<file path="src/rtl/keypad_pkg.sv">
// Shared types, key constants, FSM encoding and the 4x4 keypad key map used by
// the keypad reader and its decoder.
package keypad_pkg;

    typedef logic [3:0] key_code_t;

    localparam key_code_t KEY_A    = 4'hA;
    localparam key_code_t KEY_B    = 4'hB;
    localparam key_code_t KEY_C    = 4'hC;
    localparam key_code_t KEY_D    = 4'hD;
    localparam key_code_t KEY_STAR = 4'hE;
    localparam key_code_t KEY_HASH = 4'hF;

    typedef enum logic [1:0] {
        IDLE     = 2'd0,
        CAPTURE  = 2'd1,
        DECODE   = 2'd2,
        WAIT_LOW = 2'd3
    } lector_state_t;

    // Indexed [row][column], both 0-based.
    localparam key_code_t KEY_MAP [4][4] = '{
        '{4'h1,     4'h2, 4'h3,     KEY_A},
        '{4'h4,     4'h5, 4'h6,     KEY_B},
        '{4'h7,     4'h8, 4'h9,     KEY_C},
        '{KEY_STAR, 4'h0, KEY_HASH, KEY_D}
    };

    function automatic logic is_digit(input key_code_t code);
        return (code <= 4'h9);
    endfunction

endpackage

</file>
<file path="src/rtl/keypad_decode.sv">
// Registered one-hot column/row to key-code decoder; flags whether both
// vectors were genuinely one-hot.
module keypad_decode
    import keypad_pkg::*;
#(
    parameter int WIDTH = 4
) (
    input  logic             clk,
    input  logic             rst,
    input  logic [WIDTH-1:0] i_col,
    input  logic [WIDTH-1:0] i_row,
    output key_code_t        o_code,
    output logic             o_valid_onehot
);

    localparam int IW = (WIDTH > 1) ? $clog2(WIDTH) : 1;

    logic [IW-1:0] w_col_idx;
    logic [IW-1:0] w_row_idx;

    function automatic logic is_onehot(input logic [WIDTH-1:0] v);
        return (v != '0) && ((v & (v - 1'b1)) == '0);
    endfunction

    // Position of the set bit; only meaningful when the vector is one-hot.
    always_comb begin
        w_col_idx = '0;
        w_row_idx = '0;
        for (int i = 0; i < WIDTH; i++) begin
            if (i_col[i]) begin
                w_col_idx = IW'(i);
            end else begin
                w_col_idx = w_col_idx;
            end
            if (i_row[i]) begin
                w_row_idx = IW'(i);
            end else begin
                w_row_idx = w_row_idx;
            end
        end
    end

    // Decode result register.
    always_ff @(posedge clk) begin
        if (rst) begin
            o_code         <= 4'h0;
            o_valid_onehot <= 1'b0;
        end else begin
            o_code         <= KEY_MAP[w_row_idx][w_col_idx];
            o_valid_onehot <= is_onehot(i_col) && is_onehot(i_row);
        end
    end

endmodule

</file>
<file path="src/rtl/lector_teclado.sv">
// Keypad reader: acknowledges the scanner handshake, decodes keys and builds a
// BCD entry number that is published on the enter (#) key.
module lector_teclado
    import keypad_pkg::*;
#(
    parameter int WIDTH      = 4,
    parameter int MAX_DIGITS = 3,
    parameter int ACK_RETRY  = 16
) (
    input  logic                                 clk,
    input  logic                                 rst,
    input  logic [WIDTH-1:0]                     pressed_col_in,
    input  logic [WIDTH-1:0]                     pressed_row_in,
    input  logic                                 pressed_valid,
    output logic                                 ack_read,
    output logic [3:0]                           key_code,
    output logic                                 key_strobe,
    output logic                                 key_error,
    output logic [4*MAX_DIGITS-1:0]              entry_bcd,
    output logic [$clog2(MAX_DIGITS+1)-1:0]      digit_count,
    output logic                                 overflow,
    output logic [4*MAX_DIGITS-1:0]              num_out,
    output logic                                 num_valid
);

    localparam int CW = $clog2(MAX_DIGITS + 1);
    localparam int RW = $clog2(ACK_RETRY + 1);

    lector_state_t          r_state;
    lector_state_t          w_next_state;
    logic [WIDTH-1:0]       r_col;
    logic [WIDTH-1:0]       r_row;
    key_code_t              w_dec_code;
    logic                   w_dec_valid;
    logic [RW-1:0]          r_retry;
    logic                   r_ack;
    key_code_t              r_key_code;
    logic                   r_key_strobe;
    logic                   r_key_error;
    logic [4*MAX_DIGITS-1:0] r_entry;
    logic [CW-1:0]          r_count;
    logic                   r_overflow;
    logic [4*MAX_DIGITS-1:0] r_num;
    logic                   r_num_valid;

    keypad_decode #(.WIDTH(WIDTH)) u_decode (
        .clk            (clk),
        .rst            (rst),
        .i_col          (r_col),
        .i_row          (r_row),
        .o_code         (w_dec_code),
        .o_valid_onehot (w_dec_valid)
    );

    // FSM state register.
    always_ff @(posedge clk) begin
        if (rst) begin
            r_state <= IDLE;
        end else begin
            r_state <= w_next_state;
        end
    end

    // FSM next-state logic.
    always_comb begin
        w_next_state = r_state;
        case (r_state)
            IDLE: begin
                if (pressed_valid) begin
                    w_next_state = CAPTURE;
                end else begin
                    w_next_state = IDLE;
                end
            end
            CAPTURE:  w_next_state = DECODE;
            DECODE:   w_next_state = WAIT_LOW;
            WAIT_LOW: begin
                if (!pressed_valid) begin
                    w_next_state = IDLE;
                end else begin
                    w_next_state = WAIT_LOW;
                end
            end
            default:  w_next_state = IDLE;
        endcase
    end

    // Latch the scanner vectors once, so later input changes cannot disturb the key.
    always_ff @(posedge clk) begin
        if (rst) begin
            r_col <= '0;
            r_row <= '0;
        end else if ((r_state == IDLE) && pressed_valid) begin
            r_col <= pressed_col_in;
            r_row <= pressed_row_in;
        end else begin
            r_col <= r_col;
            r_row <= r_row;
        end
    end

    // Handshake outputs, key reporting and the ack retry timer.
    always_ff @(posedge clk) begin
        if (rst) begin
            r_ack        <= 1'b0;
            r_key_code   <= 4'h0;
            r_key_strobe <= 1'b0;
            r_key_error  <= 1'b0;
            r_retry      <= '0;
        end else begin
            r_ack        <= 1'b0;
            r_key_strobe <= 1'b0;
            r_key_error  <= 1'b0;
            r_retry      <= '0;
            if (r_state == DECODE) begin
                r_ack <= 1'b1;
                if (w_dec_valid) begin
                    r_key_strobe <= 1'b1;
                    r_key_code   <= w_dec_code;
                end else begin
                    r_key_error  <= 1'b1;
                end
            end else if ((r_state == WAIT_LOW) && pressed_valid) begin
                // Scanner has not released yet: re-acknowledge every ACK_RETRY cycles.
                if (r_retry == RW'(ACK_RETRY - 1)) begin
                    r_ack   <= 1'b1;
                    r_retry <= '0;
                end else begin
                    r_retry <= r_retry + 1'b1;
                end
            end else begin
                r_retry <= '0;
            end
        end
    end

    // Entry buffer actions, applied the cycle after a valid key is reported.
    always_ff @(posedge clk) begin
        if (rst) begin
            r_entry     <= '0;
            r_count     <= '0;
            r_overflow  <= 1'b0;
            r_num       <= '0;
            r_num_valid <= 1'b0;
        end else begin
            r_num_valid <= 1'b0;
            if (r_key_strobe) begin
                if (is_digit(r_key_code)) begin
                    if (r_count < CW'(MAX_DIGITS)) begin
                        r_entry <= {r_entry[4*MAX_DIGITS-5:0], r_key_code};
                        r_count <= r_count + 1'b1;
                    end else begin
                        r_overflow <= 1'b1;
                    end
                end else if (r_key_code == KEY_STAR) begin
                    r_entry    <= '0;
                    r_count    <= '0;
                    r_overflow <= 1'b0;
                end else if ((r_key_code == KEY_HASH) && (r_count != '0)) begin
                    r_num       <= r_entry;
                    r_num_valid <= 1'b1;
                    r_entry     <= '0;
                    r_count     <= '0;
                    r_overflow  <= 1'b0;
                end else begin
                    r_entry <= r_entry;
                end
            end else begin
                r_entry <= r_entry;
            end
        end
    end

    assign ack_read    = r_ack;
    assign key_code    = r_key_code;
    assign key_strobe  = r_key_strobe;
    assign key_error   = r_key_error;
    assign entry_bcd   = r_entry;
    assign digit_count = r_count;
    assign overflow    = r_overflow;
    assign num_out     = r_num;
    assign num_valid   = r_num_valid;

endmodule

</file>
<file path="config.mk">
export PLATFORM = ihp-sg13g2
export DESIGN_NAME = lector_teclado
export DESIGN_NICKNAME = d
export VERILOG_FILES = /design/src/rtl/keypad_pkg.sv /design/src/rtl/keypad_decode.sv /design/src/rtl/lector_teclado.sv
export SDC_FILE = /design/constraint.sdc
export NUM_CORES = 1
export LEC_CHECK = 0
export BUFFER_PORTS_ARGS = -buffer_cell sg13g2_buf_2
export CAP_MARGIN = 20
export CORE_ASPECT_RATIO = 1.2
export CORE_MARGIN = 20
export CORE_UTILIZATION = 40
export CTS_CLUSTER_SIZE = 6
export DETAILED_ROUTE_END_ITERATION = 10
export PLACE_DENSITY = 0.72
export SYNTH_ARGS = -nofsm -noshare
export SYNTH_HDL_FRONTEND = slang
export SYNTH_SLANG_ARGS = --single-unit
</file>
<file path="constraint.sdc">
create_clock -name clk -period 1.69 [get_ports clk]
set_clock_uncertainty 0.2 [all_clocks]
set_input_delay 0.0845 -clock clk [delete_from_list [all_inputs] [get_ports clk]]
set_output_delay 0.0845 -clock clk [all_outputs]
set_load 0.05 [all_outputs]
</file>
==> results of run 1 <==
-- cell families (layout without fill, tap and decap cells) --
kind of cell,after synthesis,after routing,synth area share (%)
mux,7,7,2.83
simple gates,123,123,22.3
xor+xnor,5,5,1.55
other cells,1,55,0.155
flops,55,55,57.6
buf+inv,24,91,3.69
compound gates,58,58,11.8
-- sequential cells by signal, indices dropped and copies added, names as in the netlist --
register                 cells
r_state                      2
key_error                    1
u_decode.o_valid_onehot      1
r_retry                      5
digit_count                  2
overflow                     1
r_row                        4
entry_bcd                   12
r_col                        4
key_strobe                   1
num_out                     12
u_decode.o_code              4
key_code                     4
ack_read                     1
num_valid                    1
-- Yosys cell counts (2+ instances only) --
cell type  number
a221oi_1        2
a22oi_1         4
mux2_1          4
nand2_1        44
nand4_1         2
nor2b_1        14
dfrbpq_1       55
buf_1          13
nor4_1          2
nor2_1         12
nand2b_1       25
xor2_1          4
and3_1          3
inv_1          10
nand3_1         4
a21o_1          2
and2_1          4
mux2_2          3
or2_1           4
a21oi_1        30
nor3_1          7
o21ai_1        20
-- layout make-up --
| cell class | count | area, µm² | share of cell area, % |
|---|---|---|---|
| Clock buffer | 9 | 131 | 2.26 |
| Clock inverter | 1 | 5.44 | 0.0943 |
| Tie cell | 55 | 399 | 6.92 |
| Sequential cell | 55 | 2690 | 46.7 |
| Inverter | 10 | 54.4 | 0.943 |
| Timing Repair Buffer | 71 | 688 | 11.9 |
| Multi-Input combinational cell | 193 | 1800 | 31.2 |
-- stage by stage --
| step | setup WS, ps | hold WS, ps | area (µm²) | std cells |
|---|---|---|---|---|
| global placement | 365 | 38.3 | 5470 | 374 |
| global route | 157 | 92.8 | 5770 | 394 |
| detailed placement | 324 | 36.5 | 5470 | 374 |
| finish | 299 | 74.3 | 5770 | 394 |
| CTS | 307 | 79.7 | 5770 | 394 |
| floorplan | 228 | -9.74 | 5070 | 327 |
-- power by group --
group	switching, mW	internal (mW)	total [mW]
combinational	0.0762	0.0643	0.140
sequential	0.0184	1.80	1.81
clock	0.260	0.198	0.459
-- metal layers --
layer   GRT usage [%]  routed length [µm]
Metal5              0                   0
Metal4              0                 115
Metal2           14.1                4690
Metal3           6.99                2930
-- layout by cell type, fill, tap and decap left out, types with 9 or more instances in the layout --
master          n
nand2b_1       25
buf_2          45
inv_1          11
nor2b_1        14
buf_1          16
dfrbpq_1       55
a21oi_1        30
dlygate4sd3_1  10
nand2_1        44
nor2_1         12
buf_4           9
tiehi          55
o21ai_1        20
-- what timing repair did --
action | CTS | global route
setup endpoints to repair | 0 | 0
hold buffers | 10 | 0
endpoints found under the hold margin | 21 | 0
-- worst max path at each step --
stage                               to  cells past startpoint  slack [ps]         from
after floorplan           entry_bcd[3]                      5         230  key_code[2]
after global placement    entry_bcd[9]                      5         360  key_code[1]
after detailed placement  entry_bcd[9]                      5         320  key_code[2]
after CTS                 entry_bcd[9]                      5         310  key_code[2]
after global routing      entry_bcd[6]                      5         160  key_code[1]
final                     entry_bcd[9]                      5         300  key_code[2]
==> impl.org, run 1 <==
** Run status
- Run status :: finished, final reports clean

** Floorplanning
- Effective utilization at floorplan :: a little over two fifths
- The die is approximately 140 µm wide.
- Tap Count :: 0
- Count of standard-cell rows :: 30
- The die covers around 0.022 mm².
- Core region area :: between 0.01 and 0.015 mm²
- In this run the count of I/O pins placed on the die edge is 46.
- The die is 158 µm tall.

** Global route
- Summed over all layers, the global routing overflow is 0.
- Global routing used under 10% of the available tracks.
- The number of global-route vias before repair is between 2000 and 2500.
- Entering global routing, the biggest net connects 9 pins.
- The first global-routing pass estimated approximately 13 mm of wire.
- Number of antenna violations at the first check in global routing :: 0

** Hold path
- The path class of the tightest hold or removal check is reg2reg.
- Hold path startpoint :: u_decode.o_valid_onehot
- Hold path depth :: 1
- The worst hold path terminates at key_error.

** Setup path
- The worst setup path is captured at a flip-flop.
- Crit path max fanout :: 7
- The worst register-to-register path has a setup slack of between 200 and 300 ps.
- Worst-case reg-to-reg path depth :: 5
- Slowest stage cell, crit path :: a22oi_1
- End of the worst register-to-register path :: entry_bcd[9]
- Cell-by-cell listing of the critical path :: o21ai_1 -> buf_1 -> a22oi_1 -> buf_1 -> o21ai_1
- The largest single stage delay on the critical path is 290 ps.
- In this run the critical register-to-register path is launched from key_code[2].
- The worst setup path is launched from a flip-flop.
- Delay-heaviest family, CP :: compound AO/OA/AOI/OAI gates
- Together, buffers and inverters on the worst path number 2.
- Req. time, crit path :: 1600 ps
- At the worst endpoint, the arrival time is 1300 ps.
- Setup Crit Path Kind :: reg2reg

** Clock tree
- Post-CTS repair changed the size of 0 cells.
- Clock-pin slew was measured on the worst setup and hold paths at ~50 ps.
- The clock reaches the later pin of the worst-skew pair after 230 ps.
- H-tree Lvls :: 3
- Post-CTS timing repair inserted 0 buffers for setup.
- Clock tree synthesis selected as its root buffer the cell buf_4.
- The clock net in this run drives a total of 55 sinks.
- Clock buffer depth :: 2
- TritonCTS created 9 clock buffers.
- TritonCTS built the clock tree.

** Flow run
- The tool flagged a number of max-cap violations equal to 0.

** Placement
- Buffers placed on the I/O ports in this run total 45.
- The congestion estimate from routability-driven global placement came to 0.485.
- The wire-length estimate of the detail-placed layout is 5.98 mm.

** STA
- Post-Route Setup TNS :: 0 ps
- Worst slew pin tran :: about 340 ps
- Pins over their fanout limit :: 0
- After layout, the worst path uses between 80% and 90% of the clock period.
- Setup repair after global routing left no endpoint under its margin.
- Static timing analysis puts the maximum clock frequency at 719 MHz.
- Headroom to the max-slew limit came out at between 80% and 90%.
- Final Setup Violations :: 0
- The routed design could run at a clock period as short as between 1000 and 1500 ps.
- Number of pins with negative max-slew slack in the final report :: 0
- Final number of hold-violating endpoints :: 0

** Finish
- After the last flow step, the layout net total stands at just over 400.
- ANT cells :: 0
- Final-layout fill cell count :: around 670
- Share of cells above drive strength 1 :: between 10% and 20%
- Cells fill 51.7% of the core in the end.
- From synthesis to final layout, the design area changed by 23.5%.

** Logic synthesis
- Flip-flop and latch count after synthesis :: between 50 and 60
- Share of the synthesized area in the top cell type :: roughly 58%
- For this run, the register share of the synthesized area comes to between 50% and 60%.
- Distinct cell type count after synthesis :: 27
- Total of warnings raised by yosys :: 1
- By area the synthesized netlist is led by dfrbpq_1 58%, nand2_1 6.8%, a21oi_1 5.8%, nand2b_1 4.9%, o21ai_1 3.9%.
- In the synthesized netlist the dominant register cell turns out to be dfrbpq_1.
- Summed over all instances, the cell type with the most area after synthesis is dfrbpq_1.
- A synthesized cell averages 17.1 µm².
- Cell Area, Synth :: 0.00467 mm²
- Synthesized instance count :: 273

** Routing
- In the routed design, unresolved DRC markers number 0.
- Before antenna repair, the detailed router went through 4 iterations.
- Count of antenna-violating nets left after detailed routing :: 0
- Dividing the detail-routed wire length by the instance count gives slightly below 20 µm.
- Routed WL :: 7.74 mm
- Dividing the detail-routed via count by the number of cells gives 5.14.
- Summing over every cut layer, the via total after detailed routing is 2027.
- Number of DRC markers in iteration 0 :: 114

** Pwr
- The completed layout was analyzed and its total power is ~2.4 mW.
- In this run the power density over the cells is between 400 and 500 mW/mm².
- Static power due to leakage :: around 350 nW
- The worst-case IR drop observed on VDD is ~0.0048 V.
Note: power is estimated with default switching activity, not from simulation.
==> run 2, diff against run 1 <==
--- a/config.mk
+++ b/config.mk
@@ -5,6 +5,7 @@
 export SDC_FILE = /design/constraint.sdc
 export NUM_CORES = 1
 export LEC_CHECK = 0
+export ABC_AREA = 1
 export BUFFER_PORTS_ARGS = -buffer_cell sg13g2_buf_2
 export CAP_MARGIN = 20
 export CORE_ASPECT_RATIO = 1.2
==> constraint.sdc (replaced) <==
create_clock -name clk -period 1.4 [get_ports clk]
set_clock_uncertainty 0.2 [all_clocks]
set_input_delay 0.07 -clock clk [delete_from_list [all_inputs] [get_ports clk]]
set_output_delay 0.07 -clock clk [all_outputs]
set_load 0.05 [all_outputs]
==> impl.org, run 2 <==
** Run status
- The run finished with clean final reports.

** Clock tree
- Clock tree synthesis selected as its root buffer the cell buf_4.
- Number of post-CTS setup repair buffers :: 0
- In this run the deepest clock path goes through 2 buffers.
- CTS built an H-tree with a depth of 3.
- Clock Latency Late Sink :: 230 ps
- After clock tree synthesis, the clock-pin slew on the worst setup and hold paths is about 50 ps.
- Clock buffer count from CTS :: 9
- TritonCTS built the clock tree.
- Sinks on the clock net :: 55

** Logic synthesis
- Most instantiated library cell after synthesis :: dfrbpq_1
- Distinct cell type count after synthesis :: 23
- Cell types with the highest counts after synthesis :: 55 x dfrbpq_1, 46 x a21oi_1, 38 x nand2_1
- After synthesis the cells add up to approximately 0.0045 mm².
- The most used flip-flop cell after synthesis is dfrbpq_1.
- The cell count after synthesis came out at between 200 and 300.
- Synth area leader :: dfrbpq_1
- After synthesis the netlist holds a flip-flop and latch count of 55.
- Share of synthesized area occupied by flip-flops and latches :: 60.3%
- Total of warnings raised by yosys :: 1
- Summed over its instances, the top area cell type makes up ~60% of the synthesized netlist area.
- The average instance in the mapped netlist occupies 16.4 µm².
- Most area-consuming cells after synthesis :: dfrbpq_1 60%, a21oi_1 9.3%, nand2_1 6.2%, o21ai_1 6.1%, inv_1 4.3%

** Routing
- In the routed layout, each cell is associated on average with a via count of roughly 4.9.
- Number of detailed-routing iterations run before antenna repair :: 4
- Routed WL :: 7.39 mm
- Routed via count :: between 1500 and 2000
- The detail route stage leaves a number of antenna-violating nets equal to 0.
- Dividing the detail-routed wire length by the instance count gives between 15 and 20 µm.
- Number of DRC markers in iteration 0 :: approximately 90
- DRC Markers :: 0

** Global route
- Global-route wire length before repair :: between 10 and 15 mm
- Entering global routing, the biggest net connects 9 pins.
- Global routing used 5.02% of the available tracks across all layers.
- Total global routing overflow :: 0
- Via count of the first global-routing pass :: around 2000
- Number of antenna violations at the first check in global routing :: 0

** Pwr
- Static power due to leakage :: approximately 330 nW
- Power density normalized to cell area :: roughly 520 mW/mm²
- Worst-case vdd ir drop :: roughly 0.0056 V

** STA
- The count of endpoints failing hold in the final timing report is 0.
- For the pin with the worst max-slew slack, the measured transition is about 170 ps.
- Based on the critical path, the design can be clocked at up to slightly below 800 MHz.
- Number of pins with negative max-slew slack in the final report :: 0
- For the finished layout, the period the worst path requires is between 1000 and 1500 ps.
- Setup violations remaining at the end of the flow were counted as 0.
- Setup repair after global routing left no endpoint under its margin.
- For the final routed database, the setup TNS stands at 0 ps.
- Period utilisation layout :: between 80% and 90%
- Headroom to the max-slew limit came out at 93.2%.
- Setup slack on the critical path of the routed design comes to 142 ps.
- Pins over their fanout limit :: 0

** Setup path
- Setup Crit Path Kind :: reg2reg
- Crit path max fanout :: 8
- STA classifies the critical path startpoint as a flip-flop.
- At the worst endpoint, the arrival time is approximately 1200 ps.
- Traced cell by cell, the critical path runs through nor2_1 -> nand2_2 -> a21oi_1 -> dlygate4sd3_1.
- Counting cells, the worst reg-to-reg path comes to 4.
- End of the worst register-to-register path :: r_state[0]
- Crit. End Element :: flip-flop
- Setup slack of the worst register-to-register path :: between 100 and 150 ps
- Worst reg2reg startpoint :: r_state[0]
- Req. time, crit path :: about 1300 ps
- The largest single stage delay on the critical path is 380 ps.
- The slowest stage of the critical path belongs to the cell dlygate4sd3_1.

** Flow run
- Max-capacitance violation count :: 0

** Hold path
- Hold path depth :: 1
- In this run the worst hold path is classified as reg2reg.
- Hold path startpoint :: r_retry[0]
- For hold timing, the worst endpoint is r_retry[0].

** Finish
- ANT cells :: 0
- # nets final :: between 400 and 500
- Of the cells placed in the final design, the portion with a size suffix greater than 1 is between 15 and 20%.
- Area added between synthesis and finish :: 26.8%
- In the layout the commonest cells are 55 x dfrbpq_1, 55 x tiehi, 46 x a21oi_1.

** Placement
- IO buf count :: 45
- Before CTS, the worst setup slack after placement is between 100 and 150 ps.
- Placer's final routability congestion estimate :: a little under 0.5
- Hpwl dp :: around 6 mm

** Floorplanning
- Effective utilization at floorplan :: a little over two fifths
- After floorplanning, the core was divided into 29 placement rows.
- Height of the die :: between 150 and 200 µm
- The core region is roughly 0.011 mm².
- Measured along the x axis, the die boundary spans about 140 µm.
- Pin placement for this block handled 46 I/O pins.
- Die area :: 0.0213 mm²
- Tap Count :: 0
-- run 2: final cells by class --
cell class	count	area [µm²]
clock buffers	9	131
flip-flops and latches	55	2690
fillers	582	4850
tie cells	55	399
repair buffers	75	742
clock inverters	1	5.44
multi-input cells	171	1500
inverters	36	198
-- run 2: through the flow --
step	area [µm²]	total power, mW	hold slack, ps	utilization, %	cells
finish	5670	2.98	76.9	53.9	402
floorplan	4860	2.38	-14.0	-	326
detailed placement	5350	2.44	26.6	50.8	381
CTS	5660	3.00	78.7	53.8	402
global placement	5350	2.43	25.7	50.8	381
global route	5670	3.08	92.5	53.9	402
-- run 2: power by group --
part	internal [mW]	switching, mW	total (mW)
clock network	0.239	0.305	0.544
logic	0.0785	0.133	0.211
registers	2.20	0.0256	2.22
-- run 2: cell families after synthesis --
group / synth area share [%]
simple gates: 16.8
compound gates: 16.3
flops: 60.3
buf+inv: 6.17
xor+xnor: 0.325
other cells: 0.162
-- run 2: metal layers --
layer	wire (µm)	global-route usage, %
Metal5	0	0
Metal4	63	0
Metal3	3020	7.60
Metal2	4300	13.0
-- run 2: critical path: cells and delay by family, from the launching register on --
| family | cells | cell delay (ps) |
|---|---|---|
| buf+inv | 1 | 380 |
| simple gates | 2 | 250 |
| flops | 1 | 210 |
| compound gates | 1 | 100 |
-- run 2: repair_timing --
item                                   4_1_cts  5_1_grt
setup endpoints to repair                    0        4
endpoints found under the hold margin       24        0
hold buffers                                11        0
resized for setup                            0        2
-- run 2: worst max-delay path by stage --
stage                      startpoint        endpoint  slack [ps]  cells past startpoint
after CTS                  r_state[0]      r_state[0]          90                      4
final                      r_state[0]      r_state[0]         140                      4
after global routing      key_code[1]    entry_bcd[2]          30                      8
after detailed placement  key_code[2]    entry_bcd[2]         140                      9
after floorplan           key_code[1]  digit_count[1]         100                      9
after global placement    key_code[1]   entry_bcd[11]         200                      9
==> run 3, diff against run 2 <==
--- a/config.mk
+++ b/config.mk
@@ -13,7 +13,7 @@
 export CORE_UTILIZATION = 40
 export CTS_CLUSTER_SIZE = 6
 export DETAILED_ROUTE_END_ITERATION = 10
-export PLACE_DENSITY = 0.72
+export PLACE_DENSITY = 0.75
 export SYNTH_ARGS = -nofsm -noshare
 export SYNTH_HDL_FRONTEND = slang
 export SYNTH_SLANG_ARGS = --single-unit
==> constraint.sdc (replaced) <==
create_clock -name clk -period 1.1 [get_ports clk]
set_clock_uncertainty 0.2 [all_clocks]
set_input_delay 0.055 -clock clk [delete_from_list [all_inputs] [get_ports clk]]
set_output_delay 0.055 -clock clk [all_outputs]
set_load 0.05 [all_outputs]
==> impl.org, run 3 (synthesized netlist as in run 2, its figures left out) <==
** Placement
- Hpwl dp :: 6.13 mm
- After detailed placement, the total cell area comes to 0.00550 mm².
- IO buf count :: 45
- Placer's final routability congestion estimate :: just under 0.5

** Routing
- After detailed routing, the average wire length per cell comes to approximately 19 µm.
- Metal2 wire length :: approximately 4.8 mm
- Metal3 Wirelength :: 3.15 mm
- Routed via count :: approximately 2100
- Number of detailed-routing iterations run before antenna repair :: 4
- Routed WL :: around 8 mm
- Number of DRC markers in iteration 0 :: between 90 and 100
- Summed over all nets, wire length on Metal4 after detailed routing comes to between 100 and 150 µm.
- After detailed routing, the number of remaining DRC violations is 0.
- DR vias/cell :: slightly below 5
- In this run the remaining antenna-violating nets after routing total 0.

** Finish
- Layout Utilization :: slightly below 60%
- 0 antenna diodes ended up in the layout.
- Leaving out fill and tap cells, the most frequent cells in the layout are 55 x tiehi, 48 x dfrbpq_1, 48 x buf_2.
- Compared with the post-synthesis result, the final layout area differs by 37.7%.
- Share of cells above drive strength 1 :: approximately a quarter
- Most common library cell in the layout ignoring fill and taps :: tiehi
- # nets final :: 434
- Final Cell Area :: about 0.0062 mm²
- Fill cells in the final layout number between 500 and 600.

** Clock tree
- Clock Latency Late Sink :: roughly 230 ps
- In this run the clock root is driven by a buf_4.
- TritonCTS built the clock tree.
- The clock passes through at most 2 buffers.
- Clock-pin slew was measured on the worst setup and hold paths at approximately 50 ps.
- Sinks on the clock net :: between 50 and 60
- H-tree Lvls :: 3
- Clock buffer count from CTS :: 9

** Hold path
- Hold path startpoint :: u_decode.o_valid_onehot
- For hold timing, the worst endpoint is key_error.
- HP Class :: reg2reg
- Hold path depth :: 1

** Setup path
- The endpoint identified for the worst register-to-register timing path is entry_bcd[6].
- The number of cells on the worst reg-to-reg path is 9.
- The critical path is of the reg2reg type.
- In this design, the stage delay of the slowest critical-path cell is between 200 and 250 ps.
- Crit path max fanout :: 4
- Req. time, crit path :: between 1000 and 1500 ps
- Delay-heaviest family, CP :: simple AND/OR/NAND/NOR gates
- Setup slack on the worst reg-to-reg path comes out at -40 ps.
- Traced cell by cell, the critical path runs through nor2_2 -> nor2_2 -> nand2_2 -> nand2_2 -> nand2_2 -> nand2_2 -> buf_2 -> nand2_2 -> a21oi_2.
- Slowest stage cell, crit path :: dfrbpq_2
- The worst register-to-register path begins at key_code[1].
- The worst setup path is captured at a flip-flop.
- Most frequent cell on the critical path :: nand2_2
- For the worst setup path, the data arrival time is 1050 ps.
- Total buffers and inverters traversed by the critical path :: 1
- CP startpoint kind :: flip-flop

** Global route
- Pin count of the biggest net entering global routing :: 9
- Number of antenna violations at the first check in global routing :: 0
- The number of global-route vias before repair was 2066.
- All-Layer GR Usage :: approximately 5.3%
- The total overflow left after global routing is 0.
- The first global-routing pass estimated between 10 and 15 mm of wire.

** Pwr
- After layout, the design draws a total of approximately 3.9 mW.
- Worst-case vdd ir drop :: between 0.007 and 0.008 V
- Static power due to leakage :: between 300 and 400 nW
- Power density normalized to cell area :: roughly 630 mW/mm²

** Run status
- The run finished, with violations left.
- The final reports fail on negative setup slack.

** STA
- The worst pin sits at a relative slew slack of approximately 93%.
- The max-slew violation count was 0.
- Derived from the worst setup path, the maximum achievable clock frequency is 881 MHz.
- Hold_ws :: 73.9 ps
- The number of max-fanout violations in the final report came to 0.
- For the pin with the worst max-slew slack, the measured transition is approximately 180 ps.
- Unrepaired setup endpoints after global routing :: true
- The count of endpoints failing hold in the final timing report was 0.
- The worst path uses 103% of the clock period.
- Post-Route Setup TNS :: -279 ps
- Setup violations remaining at the end of the flow were counted as 14.
- For the finished layout, the period the worst path requires is approximately 1100 ps.
- Once routing completed, OpenROAD measured the worst setup slack at -35.1 ps.

** Floorplanning
- The floorplan step set the die height to about 160 µm.
- For this design the top-level I/O count stands at 46.
- Across the placement rows, the number of tap cells is 0.
- Die span in x :: 137 µm
- Die area :: 0.0213 mm²
- For this configuration, the core starts out at a cell density of between 40% and 50%.
- The floorplan has 29 rows.
- After floorplanning, the core was sized to cover between 0.01 and 0.015 mm².

** Flow run
- Across the run, the number of max-cap violations was 0.
-- run 3: cell count changes in the layout (fill, tap and decap cells not counted), sizes merged --
cell / before / now
buf: 73 / 96
dlygate4sd3: 11 / 14
-- run 3: worst max-delay path by stage --
stage | from | cells past startpoint | endpoint
2_1_floorplan | key_code[2] | 9 | overflow
3_3_place_gp | key_code[0] | 7 | num_out[8]
3_5_place_dp | key_code[1] | 8 | entry_bcd[6]
4_1_cts | key_code[1] | 9 | entry_bcd[6]
5_1_grt | key_code[1] | 9 | entry_bcd[10]
6_report | key_code[1] | 9 | entry_bcd[6]
-- run 3: final cells by class --
cell class,instances,area (µm²),area share (%)
flip-flops and latches,55,2710,44.0
multi-input cells,171,1580,25.7
repair buffers,95,1080,17.6
tie cells,55,399,6.48
inverters,36,207,3.36
clock buffers,15,174,2.83
clock inverters,1,5.44,0.0884
-- run 3: per-stage QoR --
stage / worst slack (ps) / instances
floorplan: -38.9 / 326
global placement: 17.2 / 392
detailed placement: -28.9 / 392
CTS: 4.18 / 427
global route: -87.0 / 428
finish: -35.1 / 428
-- run 3: timing repair --
item                                    CTS  global route
hold buffers                             14             0
setup buffers                             5             1
endpoints found under the hold margin    26             0
endpoints found under the setup margin   13            35
pin swaps                                 4            10
resized for setup                         4            29
-- run 3: power breakdown --
part | switching, mW | internal, mW | total, mW
sequential | 0.0350 | 2.80 | 2.83
clock | 0.414 | 0.365 | 0.780
combinational | 0.177 | 0.116 | 0.293
-- run 3: metal layers --
metal	share of wire, %	track usage, %	vias up
Metal5	0.086	0	-
Metal3	39	7.50	35
Metal2	59	14.5	869
Metal4	1.8	0	2
Metal1	-	-	1198
